`config.mk`:
```
export PLATFORM = asap7
export DESIGN_NAME = fib_bin2bcd_flat
export DESIGN_NICKNAME = d
export VERILOG_FILES = /design/src/rtl/fib_bin2bcd_if.sv /design/src/rtl/fib_bin2bcd.sv /design/src/flat_wrapper.sv
export SDC_FILE = /design/constraint.sdc
export NUM_CORES = 1
export LEC_CHECK = 0
export BUFFER_PORTS_ARGS = -buffer_cell BUFx2_ASAP7_75t_R
export CORE_ASPECT_RATIO = 1.2
export CORE_UTILIZATION = 25
export CORNER = TC
export DETAILED_ROUTE_END_ITERATION = 8
export PLACE_DENSITY = 0.41
export SYNTH_ARGS = -nofsm -noshare
export SYNTH_HDL_FRONTEND = slang
export SYNTH_SLANG_ARGS = --single-unit
```
`constraint.sdc`:
```
# times in ps, capacitances in fF
create_clock -name clk -period 700 [get_ports clk]
set_input_delay 140 -clock clk [delete_from_list [all_inputs] [get_ports clk]]
set_output_delay 140 -clock clk [all_outputs]
set_load 3 [all_outputs]
```
`src/rtl/fib_bin2bcd_if.sv`:
```
// Handshake bundle between the Fibonacci block's result and the BCD converter.
interface fib_bin2bcd_if #(
  parameter int N = 20,
  parameter int D = 7
);
  logic           start;
  logic [N-1:0]   bin;
  logic           ready;
  logic           done_tick;
  logic [4*D-1:0] bcd;

  modport master (output start, output bin, input ready, input done_tick, input bcd);
  modport slave  (input start, input bin, output ready, output done_tick, output bcd);
endinterface

```
`src/rtl/fib_bin2bcd.sv`:
```
// Sequential binary-to-BCD converter (shift-add-3), one input bit per cycle.
// The published result register is updated only when a conversion completes.
module fib_bin2bcd #(
  parameter int N = 20,
  parameter int D = 7
) (
  input  logic          clk,
  input  logic          rst,
  fib_bin2bcd_if.slave  bus
);

  localparam int CW = $clog2(N + 1);

  typedef enum logic [1:0] {
    S_IDLE = 2'd0,
    S_OP   = 2'd1,
    S_DONE = 2'd2
  } state_t;

  state_t         r_state;
  state_t         w_next;
  logic [N-1:0]   r_sh;
  logic [4*D-1:0] r_dig;
  logic [4*D-1:0] r_res;
  logic [CW-1:0]  r_cnt;
  logic [4*D-1:0] w_adj;
  logic [4*D-1:0] w_shift;
  logic           w_last;

  assign w_last = (r_cnt == CW'(1));

  // Add-3 correction on every digit >= 5, then the one-bit left shift.
  always_comb begin
    w_adj = r_dig;
    for (int unsigned i = 0; i < D; i++) begin
      if (r_dig[4*i +: 4] >= 4'd5)
        w_adj[4*i +: 4] = r_dig[4*i +: 4] + 4'd3;
    end
    w_shift = {w_adj[4*D-2:0], r_sh[N-1]};
  end

  // State register; synchronous reset returns to idle.
  always_ff @(posedge clk) begin
    if (rst) r_state <= S_IDLE;
    else     r_state <= w_next;
  end

  // Next-state and handshake decode from the state register only.
  always_comb begin
    w_next        = S_IDLE;
    bus.ready     = 1'b0;
    bus.done_tick = 1'b0;
    case (r_state)
      S_IDLE: begin
        bus.ready = 1'b1;
        w_next    = bus.start ? S_OP : S_IDLE;
      end
      S_OP:   w_next = w_last ? S_DONE : S_OP;
      S_DONE: begin
        bus.done_tick = 1'b1;
        w_next        = S_IDLE;
      end
      default: w_next = S_IDLE;
    endcase
  end

  // Datapath: load on accepted start, shift in op, publish on the last shift.
  always_ff @(posedge clk) begin
    if (rst) begin
      r_sh  <= '0;
      r_dig <= '0;
      r_res <= '0;
      r_cnt <= '0;
    end else begin
      case (r_state)
        S_IDLE: begin
          if (bus.start) begin
            r_sh  <= bus.bin;
            r_dig <= '0;
            r_cnt <= CW'(N);
          end
        end
        S_OP: begin
          r_dig <= w_shift;
          r_sh  <= {r_sh[N-2:0], 1'b0};
          r_cnt <= r_cnt - CW'(1);
          if (w_last) r_res <= w_shift;
        end
        default: ;
      endcase
    end
  end

  assign bus.bcd = r_res;

endmodule

```
`src/flat_wrapper.sv`:
```
// flat-port wrapper written by rule: the top's interface ports become plain ports
module fib_bin2bcd_flat 
#(
  parameter int N = 20,
  parameter int D = 7
)
  (clk, rst, bus_start, bus_bin, bus_ready, bus_done_tick, bus_bcd);
  fib_bin2bcd_if #(.N(N), .D(D)) bus_i ();
  input  logic clk;
  input  logic rst;
  input wire logic [$bits(bus_i.start)-1:0] bus_start;
  input wire logic [$bits(bus_i.bin)-1:0] bus_bin;
  output wire logic [$bits(bus_i.ready)-1:0] bus_ready;
  output wire logic [$bits(bus_i.done_tick)-1:0] bus_done_tick;
  output wire logic [$bits(bus_i.bcd)-1:0] bus_bcd;
  assign bus_i.start = bus_start;
  assign bus_i.bin = bus_bin;
  assign bus_ready = bus_i.ready;
  assign bus_done_tick = bus_i.done_tick;
  assign bus_bcd = bus_i.bcd;
  fib_bin2bcd #(.N(N), .D(D)) u_core (.clk(clk), .rst(rst), .bus(bus_i));
endmodule
```
==> results of run 1 <==
[final cells by class]
cell class	count	area [um^2]	area share, %
Tap cell	124	3.62	5.39
Sequential cell	83	24.2	36.0
Multi-Input combinational cell	280	30.6	45.5
Inverter	66	2.89	4.30
Clock buffer	14	1.50	2.24
Timing Repair Buffer	57	4.29	6.38
Clock inverter	1	0.0729	0.109
[power groups by stage]
stage                     clock network [uW]  logic [uW]  registers (uW)
final                                   85.2        37.9             154
after global routing                    91.8        40.3             154
after CTS                               87.2        38.5             154
after detailed placement                   0        38.1             160
after global placement                     0        38.3             160
after floorplan                            0        33.8             158
[placed cells by master (no fill, tap or decap), drive strengths merged, types with 7 or more instances in the layout]
cell,count
NOR2,14
AOI221,19
XNOR2,7
AO21,55
AND3,38
AOI21,9
OA21,18
OA211,18
AND2,21
BUF,71
NAND2,25
OAI22,7
AO32,15
DFFHQN,83
INV,67
AOI211,9
OR2,14
[state kept, by name (all words and copies together), names as in the netlist]
name	cells
u_core.bus.bcd	28
u_core.r_state	2
u_core.r_dig	28
u_core.r_cnt	5
u_core.r_sh	20
[path summary, 6_finish.rpt]
kind	slack, ps	to	startpoint	depth (start not counted)
max	195	bus_done_tick	u_core.r_state[0]	4
min	58	u_core.bus.bcd[5]	u_core.bus.bcd[5]	1
max reg2reg	271	u_core.bus.bcd[18]	u_core.r_state[0]	4
min reg2reg	58	u_core.bus.bcd[5]	u_core.bus.bcd[5]	1
[through the flow]
step,setup slack (ps),power (uW),area (um^2),cells
after floorplan,398,191,60.3,460
after global placement,270,198,65.6,610
after detailed placement,269,198,65.6,610
after CTS,193,279,67.1,625
after global routing,173,286,67.1,625
final,195,277,67.1,625
[worst reg2reg max path, stage delays in order, from the launching register on]
cell      delay (ps)
DFFHQNx1         122
INVx1             79
AND2x2            79
NAND2x2           85
OA211x2           54
[metal layers]
metal  global-route usage, %  part of all wire (%)
M6                         0                     0
M2                      13.3                    46
M7                         0                     0
M5                      1.62                   2.1
M3                      9.85                    46
M4                      1.48                   6.4
[cell families (layout without fill, tap and decap cells)]
kind of cell | count (synthesis) | in the layout | share of synthesized area, %
buffers and inverters | 97 | 138 | 9.12
xor gates and xnor gates | 7 | 7 | 1.86
and+or+nand+nor | 116 | 116 | 17.3
AOI/OAI and AO/OA | 157 | 157 | 31.5
DFF | 83 | 83 | 40.2
==> impl_metrics.json, run 1 <==
{
  "tritoncts.num_buffers": 9,
  "final_layout_size_suffix_gt1_share_pct": 31.7,
  "fin_worst_skew_ps": 5.15,
  "via_density_per_instance": 6.71,
  "worstSkewPairLatency_ps": 65,
  "hold_slack_ps": 58.3,
  "cts_htree_levels": 3,
  "via_count_of_the_first_global_routing_pass": 3893,
  "crit_chain": "INVx1, BUFx3, NOR2x1, BUFx2",
  "dr.pass1.iters": 4,
  "setup_total_negative_slack_ps": 0,
  "port_buffers": 52,
  "fmax_mhz": 1980,
  "finish.net_count": 520,
  "drv.max_cap_violation_count": 0,
  "share_clk_of_total_power_pct": 30.8,
  "unrepaired_setup_endpoints_after_global_routing": "no",
  "detail_route.iter0.violations": 87,
  "crit_buf_inv": 3,
  "die_y_extent_um": 19.0,
  "synth_warnings": 1,
  "power_density_nw_per_um2": 4120,
  "timing.critical_path.required_ps": 560,
  "number_of_placement_rows": 62,
  "finalCoreUtilization_pct": 28.3,
  "timing.final.setup_violations": 0,
  "final.fill_count": 1101,
  "slew_viol_final": 0,
  "initial_core_util_pct": 25.4,
  "die_area_um2": 307,
  "endpoint_kind": "output port",
  "dr_wl_m4_um": 86,
  "avgSynthCellArea_um2": 0.131,
  "detail-route-antenna-nets": 0,
  "io-pin-count": 53,
  "seq_power_share_pct": 55.5,
  "track_usage_pct": 5.35,
  "crit_fanout": 23,
  "worst_slew_margin_rel_pct": 38.6,
  "synth.most_common_cell": "DFFHQNx1",
  "routedLengthm2_um": 618,
  "syn_nets": 483,
  "crit_slowest_cell": "DFFHQNx1",
  "timing.critical_path.slowest_cell_delay_ps": 122,
  "globalplace.congestion": 0.523,
  "antennaDiodeCount": 0,
  "critPathArrivalTime_ps": 365,
  "hpwl_um": 847,
  "tightestPinTransition_ps": 197,
  "m3_length_um": 617,
  "status": "completed",
  "async_reset_ff_share_pct": 0,
  "max-vdd-ir-drop_uv": 894,
  "p_leak_uw": 0.0590,
  "worst_hold_path_type": "flop to flop",
  "detail_route.wirelength_um": 1350,
  "num_vias": 4193,
  "grt_start_max_net_pins": 41,
  "power.switching_fraction_pct": 27.2,
  "yosys-top-cells-area": "DFFHQNx1 (40%), AO21x1 (8.0%), AOI221x1 (6.4%)",
  "remaining_drc_errors": 0,
  "yosysSeqAreaShare_pct": 40.2,
  "first_pass_grt_wire_length_um": 2100,
  "hold_viol_final": 0,
  "synth_cells": 460,
  "cts_setup_buffers": 0,
  "synthesis.area_um2": 60.3,
  "worstSetupPathType": "flop to output port",
  "postSynth.topFlopCell": "DFFHQNx1",
  "start_kind": "flop",
  "area_delta_synth_final_pct": 11.4,
  "post_route_minimum_period_ps": 505,
  "post_cts.resized_instances": 0,
  "cts-root-to-sink-buffers": 2,
  "combinationalPowerShare_pct": 13.7,
  "synth_top_cell_by_area": "DFFHQNx1",
  "post-synth-top-area-fraction_pct": 40.2,
  "clock_tree_from_tritoncts": "done",
  "p_int_uw": 201,
  "synthesized_flop_and_latch_total": 83,
  "synth_common_cells": "DFFHQNx1 (83), INVx1 (66), AO21x1 (55)",
  "fp.coreArea_um2": 237,
  "finalCritPeriodShare_pct": 72.1,
  "cts_root_buffer": "BUFx4",
  "die_width_um": 16.2,
  "cts_hold_buffers": 0,
  "post_synth_num_cell_types": 25,
  "path_delay_family": "buffers and inverters",
  "cts_sinks": 83,
  "gr-total-overflow": 0,
  "drt-wirelength-per-cell_um": 2.16,
  "clk_pin_slew_worst_paths_ps": 26,
  "total_switching_power_uw": 75.3
}
Note: power is estimated with default switching activity, not from simulation.
==> run 2, diff against run 1 <==
--- a/config.mk
+++ b/config.mk
@@ -5,6 +5,7 @@
 export SDC_FILE = /design/constraint.sdc
 export NUM_CORES = 1
 export LEC_CHECK = 0
+export ABC_AREA = 1
 export BUFFER_PORTS_ARGS = -buffer_cell BUFx2_ASAP7_75t_R
 export CORE_ASPECT_RATIO = 1.2
 export CORE_UTILIZATION = 25
==> constraint.sdc (replaced) <==
# times in ps, capacitances in fF
create_clock -name clk -period 490 [get_ports clk]
set_input_delay 98 -clock clk [delete_from_list [all_inputs] [get_ports clk]]
set_output_delay 98 -clock clk [all_outputs]
set_load 3 [all_outputs]
==> impl_metrics.json, run 2 <==
{
  "p_leak_uw": 0.0684,
  "worst_hold_path_type": "primary input to flop",
  "commonest_cells_after_routing_fill_and_taps_aside": "NAND2x1 (86), DFFHQNx1 (83), INVx1 (77)",
  "path_common_cell": "NAND2x1",
  "dr_wl_m4_um": 65,
  "cts_hold_buffers": 0,
  "multiInputGateArea_um2": 38.0,
  "async_reset_ff_share_pct": 0,
  "status": "completed",
  "p_int_uw": 311,
  "synth.most_common_cell": "NAND2x1",
  "drt-wirelength-per-cell_um": 1.80,
  "seq_power_share_pct": 49.1,
  "timing.critical_path.required_ps": 551,
  "io-pin-count": 53,
  "synth_common_cells": "NAND2x1 (86), DFFHQNx1 (83), INVx1 (77)",
  "cts_sinks": 83,
  "dp.cells": 699,
  "power.switching_fraction_pct": 27.3,
  "synthXorXnorAreaFrac_pct": 4.46,
  "post_synthesis_compound_gate_area_fraction_pct": 24.1,
  "fmax_mhz": 3140,
  "hpwl_um": 845,
  "port_buffers": 52,
  "crit_slowest_cell": "NAND2x1",
  "globalplace.congestion": 0.514,
  "m3_length_um": 622,
  "synth_cells": 544,
  "main_combinational_cell_family_by_area_after_synthesis": "simple AND/OR/NAND/NOR gates",
  "remaining_drc_errors": 0,
  "p_total_uw": 427,
  "start_kind": "flop",
  "timing.final.setup_violations": 0,
  "adder_cell_share_of_the_synthesized_area_pct": 0,
  "endpoint_kind": "flop",
  "final_layout_size_suffix_gt1_share_pct": 22.5,
  "via_count_of_the_first_global_routing_pass": 4237,
  "grt_start_max_net_pins": 64,
  "combinationalPowerShare_pct": 12.2,
  "worstSetupPathType": "flop to flop",
  "worst-r2r-cell-count": 6,
  "post_synthesis_share_of_cell_area_spent_on_and_or_nand_and_nor_gates_pct": 27.0,
  "pre_cts_ws_ps": 171,
  "critPathArrivalTime_ps": 379,
  "cts-root-to-sink-buffers": 2,
  "whs_path_depth": 3,
  "path_delay_family": "simple AND/OR/NAND/NOR gates",
  "yosys-top-cells-area": "DFFHQNx1 (35%), AOI21x1 (12%), NAND2x1 (11%)",
  "tightestPinTransition_ps": 214,
  "worstSkewPairLatency_ps": 67,
  "synth_warnings": 1,
  "via_density_per_instance": 5.85,
  "synthesis.area_um2": 68.4,
  "total_switching_power_uw": 117,
  "finalWorstSetupSlack_ps": 172,
  "critical_path_cell_count": 6,
  "die_area_um2": 344,
  "finalCoreUtilization_pct": 28.4,
  "track_usage_pct": 4.83,
  "synthesized_flop_and_latch_total": 83,
  "share_clk_of_total_power_pct": 38.7,
  "finish.net_count": 601,
  "power_density_nw_per_um2": 5610,
  "finalCritPeriodShare_pct": 65.0,
  "gr-total-overflow": 0,
  "crit_chain": "INVx1, NAND2x1, NOR3x1, BUFx3, NAND2x1, AOI21x1",
  "synth_top_cell_by_area": "DFFHQNx1",
  "unrepaired_setup_endpoints_after_global_routing": "no",
  "avgSynthCellArea_um2": 0.126,
  "max-vdd-ir-drop_uv": 1610,
  "first_pass_grt_wire_length_um": 2100,
  "postSynth.topFlopCell": "DFFHQNx1",
  "area_delta_synth_final_pct": 11.3,
  "setup_total_negative_slack_ps": 0,
  "post_synth_num_cell_types": 27,
  "die_width_um": 17.1,
  "clock_tree_from_tritoncts": "done",
  "worst_slew_margin_rel_pct": 33.2,
  "die_y_extent_um": 20.1,
  "cts_root_buffer": "BUFx4",
  "clk_pin_slew_worst_paths_ps": 30,
  "layout.cells.most_common": "NAND2x1",
  "detail_route.iter0.violations": 112,
  "post_route_minimum_period_ps": 318,
  "post_cts.resized_instances": 0,
  "detail-route-antenna-nets": 0,
  "hold_viol_final": 0,
  "regArea_um2": 24.2,
  "final.fill_count": 1249,
  "yosysSeqAreaShare_pct": 35.4,
  "fin_worst_skew_ps": 5.16,
  "slew_viol_final": 0,
  "stdcell_count": 715,
  "detail_route.wirelength_um": 1290,
  "timing.critical_path.slowest_cell_delay_ps": 82,
  "crit_fanout": 21,
  "post-synth-top-area-fraction_pct": 35.4,
  "cts_htree_levels": 3,
  "crit_buf_inv": 2,
  "antennaDiodeCount": 0,
  "initial_core_util_pct": 25.5,
  "number_of_placement_rows": 66,
  "syn_nets": 567,
  "routedLengthm2_um": 574,
  "cts_setup_buffers": 0,
  "drv.max_cap_violation_count": 0,
  "tritoncts.num_buffers": 9,
  "fp.coreArea_um2": 268,
  "dr.pass1.iters": 3,
  "num_vias": 4183
}
==> run 2: final cells by class <==
class	instances	share of cell area, %
well taps	132	5.06
clock inverters	3	0.326
inverters	78	4.50
flip-flops and latches	83	31.8
multi-input cells	349	49.9
clock buffers	13	2.78
repair buffers	57	5.65
==> run 2: metrics by stage <==
| stage | hold slack (ps) | instance area (um^2) |
|---|---|---|
| floorplan | 66.0 | 68.4 |
| global placement | 68.1 | 73.8 |
| CTS | 44.9 | 76.1 |
| finish | 47.8 | 76.1 |
| detailed placement | 68.0 | 73.8 |
| global route | 43.5 | 76.1 |
==> run 2: worst register-to-register path, delay by kind of cell, from the launching register on <==
kind / cells / stage delay [ps]
and+or+nand+nor: 3 / 155
AOI/OAI and AO/OA: 1 / 14
buffers and inverters: 2 / 82
DFF: 1 / 63
==> run 2: final timing paths <==
check | from | slack [ps] | to
worst min-delay path | bus_bin[4] | 48 | u_core.r_sh[4]
worst max-delay path | u_core.r_state[0] | 172 | u_core.bus.bcd[12]
worst max register to register | u_core.r_state[0] | 172 | u_core.bus.bcd[12]
worst min register to register | u_core.r_sh[14] | 67 | u_core.r_sh[14]
==> run 2: cell families after synthesis <==
group	after synthesis
flops	83
xor+xnor	19
simple gates	188
buf+inv	112
compound gates	142
==> run 2: power by group through the flow <==
stage | Combinational, uW | Sequential (uW) | Clock (uW)
after floorplan | 45.3 | 218 | 0
after global placement | 53.2 | 219 | 0
after detailed placement | 53.3 | 219 | 0
after CTS | 53.5 | 210 | 169
after global routing | 55.8 | 210 | 175
final | 52.3 | 210 | 165
==> run 2: per-layer routing <==
| metal | track usage [%] | share of wire, % | vias to the layer above |
|---|---|---|---|
| M1 | - | - | 1774 |
| M2 | 11.1 | 44 | 2265 |
| M3 | 9.59 | 48 | 115 |
| M4 | 1.62 | 5.0 | 29 |
| M5 | 1.23 | 2.1 | 0 |
| M6 | 0 | 0 | 0 |
| M7 | 0 | 0 | - |
==> run 3, diff against run 2 <==
==> constraint.sdc (replaced) <==
# times in ps, capacitances in fF
create_clock -name clk -period 320 [get_ports clk]
set_input_delay 64 -clock clk [delete_from_list [all_inputs] [get_ports clk]]
set_output_delay 64 -clock clk [all_outputs]
set_load 3 [all_outputs]
==> impl_metrics.json, run 3 (synthesis results as in run 2) <==
{
  "track_usage_pct": 4.92,
  "cts_hold_buffers": 0,
  "gr-total-overflow": 0,
  "via_count_of_the_first_global_routing_pass": 4273,
  "hpwl_um": 867,
  "cts_setup_buffers": 0,
  "detail-route-antenna-nets": 0,
  "endpoint_kind": "output port",
  "via_density_per_instance": 6.00,
  "post_cts.resized_instances": 0,
  "max-vdd-ir-drop_uv": 2110,
  "cts_sinks": 83,
  "finalCritPeriodShare_pct": 86.0,
  "pre_cts_ws_ps": 71.8,
  "m3_length_um": 654,
  "crit_fanout": 5,
  "timing.final.setup_violations": 0,
  "commonest_cells_after_routing_fill_and_taps_aside": "NAND2x1 (86), DFFHQNx1 (83), INVx1 (77)",
  "worstSetupPathType": "flop to output port",
  "tritoncts.num_buffers": 9,
  "start_kind": "flop",
  "number_of_placement_rows": 66,
  "status": "completed",
  "port_buffers": 52,
  "num_vias": 4326,
  "layout.cells.most_common": "NAND2x1",
  "io-pin-count": 53,
  "timing.critical_path.required_ps": 256,
  "setup_total_negative_slack_ps": 0,
  "unrepaired_setup_endpoints_after_global_routing": "no",
  "worst_hold_path_type": "primary input to flop",
  "die_width_um": 17.1,
  "fin_worst_skew_ps": 4.81,
  "globalplace.congestion": 0.521,
  "cts_htree_levels": 3,
  "finish.net_count": 607,
  "clock_tree_from_tritoncts": "done",
  "routedLengthm2_um": 552,
  "antennaDiodeCount": 0,
  "cts_root_buffer": "BUFx4",
  "detail_route.iter0.violations": 31,
  "fmax_mhz": 3640,
  "final_layout_size_suffix_gt1_share_pct": 23.3,
  "detail_route.wirelength_um": 1310,
  "dr_wl_m4_um": 72,
  "critPathArrivalTime_ps": 211,
  "drv.max_cap_violation_count": 0,
  "dr.pass1.iters": 2,
  "worstSkewPairLatency_ps": 67,
  "cts-root-to-sink-buffers": 2,
  "fp.coreArea_um2": 268,
  "die_y_extent_um": 20.1,
  "worst_slew_margin_rel_pct": 57.7,
  "initial_core_util_pct": 25.5,
  "remaining_drc_errors": 0,
  "drt-wirelength-per-cell_um": 1.81,
  "area_delta_synth_final_pct": 12.3,
  "clk_pin_slew_worst_paths_ps": 30,
  "hold_viol_final": 0,
  "power_density_nw_per_um2": 8610,
  "first_pass_grt_wire_length_um": 2140,
  "grt_start_max_net_pins": 64,
  "slew_viol_final": 0,
  "hold_slack_ps": 13.4,
  "finalWorstSetupSlack_ps": 44.9,
  "die_area_um2": 344,
  "p_leak_uw": 0.0696,
  "tightestPinTransition_ps": 135,
  "post_route_minimum_period_ps": 275
}
## run 3: cell types whose count changed in the layout (fill, tap and decap cells not counted), sizes merged
cell and change:
BUF +5, INV +1
## run 3: through the flow
stage	instances	instance area [um^2]	power, uW	util [%]
after floorplan	544	68.4	403	-
after global placement	705	74.4	418	27.7
after detailed placement	705	74.4	419	27.7
after CTS	721	76.8	668	28.6
after global routing	721	76.8	683	28.6
final	721	76.8	661	28.6
## run 3: routing by layer
layer | vias up | global-route usage (%) | part of all wire [%]
M4 | 29 | 1.79 | 5.5
M7 | - | 0 | 0
M6 | 0 | 0 | 0
M2 | 2402 | 11.0 | 42
M1 | 1786 | - | -
M5 | 0 | 1.30 | 2.1
M3 | 109 | 9.82 | 50
## run 3: where the power goes
group	switching (uW)	internal [uW]	leakage, uW
combinational	57.4	25.3	0.0480
sequential	5.40	316	0.0183
clock	124	134	0.00333
## run 3: worst paths after layout
path                     start               end  slack (ps)  cells past startpoint
max          u_core.r_state[0]     bus_done_tick          45                      3
min                 bus_bin[8]    u_core.r_sh[8]          13                      3
max reg2reg  u_core.r_state[0]  u_core.r_dig[10]          67                      5
min reg2reg    u_core.r_sh[18]   u_core.r_sh[19]          67                      3
## run 3: cell type report
cell class	count	area, um^2
clock inverter	4	0.408
multi-input combinational	349	38.0
timing repair buffer	63	4.94
tap	132	3.85
sequential	83	24.2
inverter	78	3.43
clock buffer	12	2.00
fill	1280	192
## run 3: worst max-delay path, stage by stage, from the launching register on
cell	delay, ps
DFFHQNx1	62
INVx1	33
NOR2x1	19
BUFx2	29
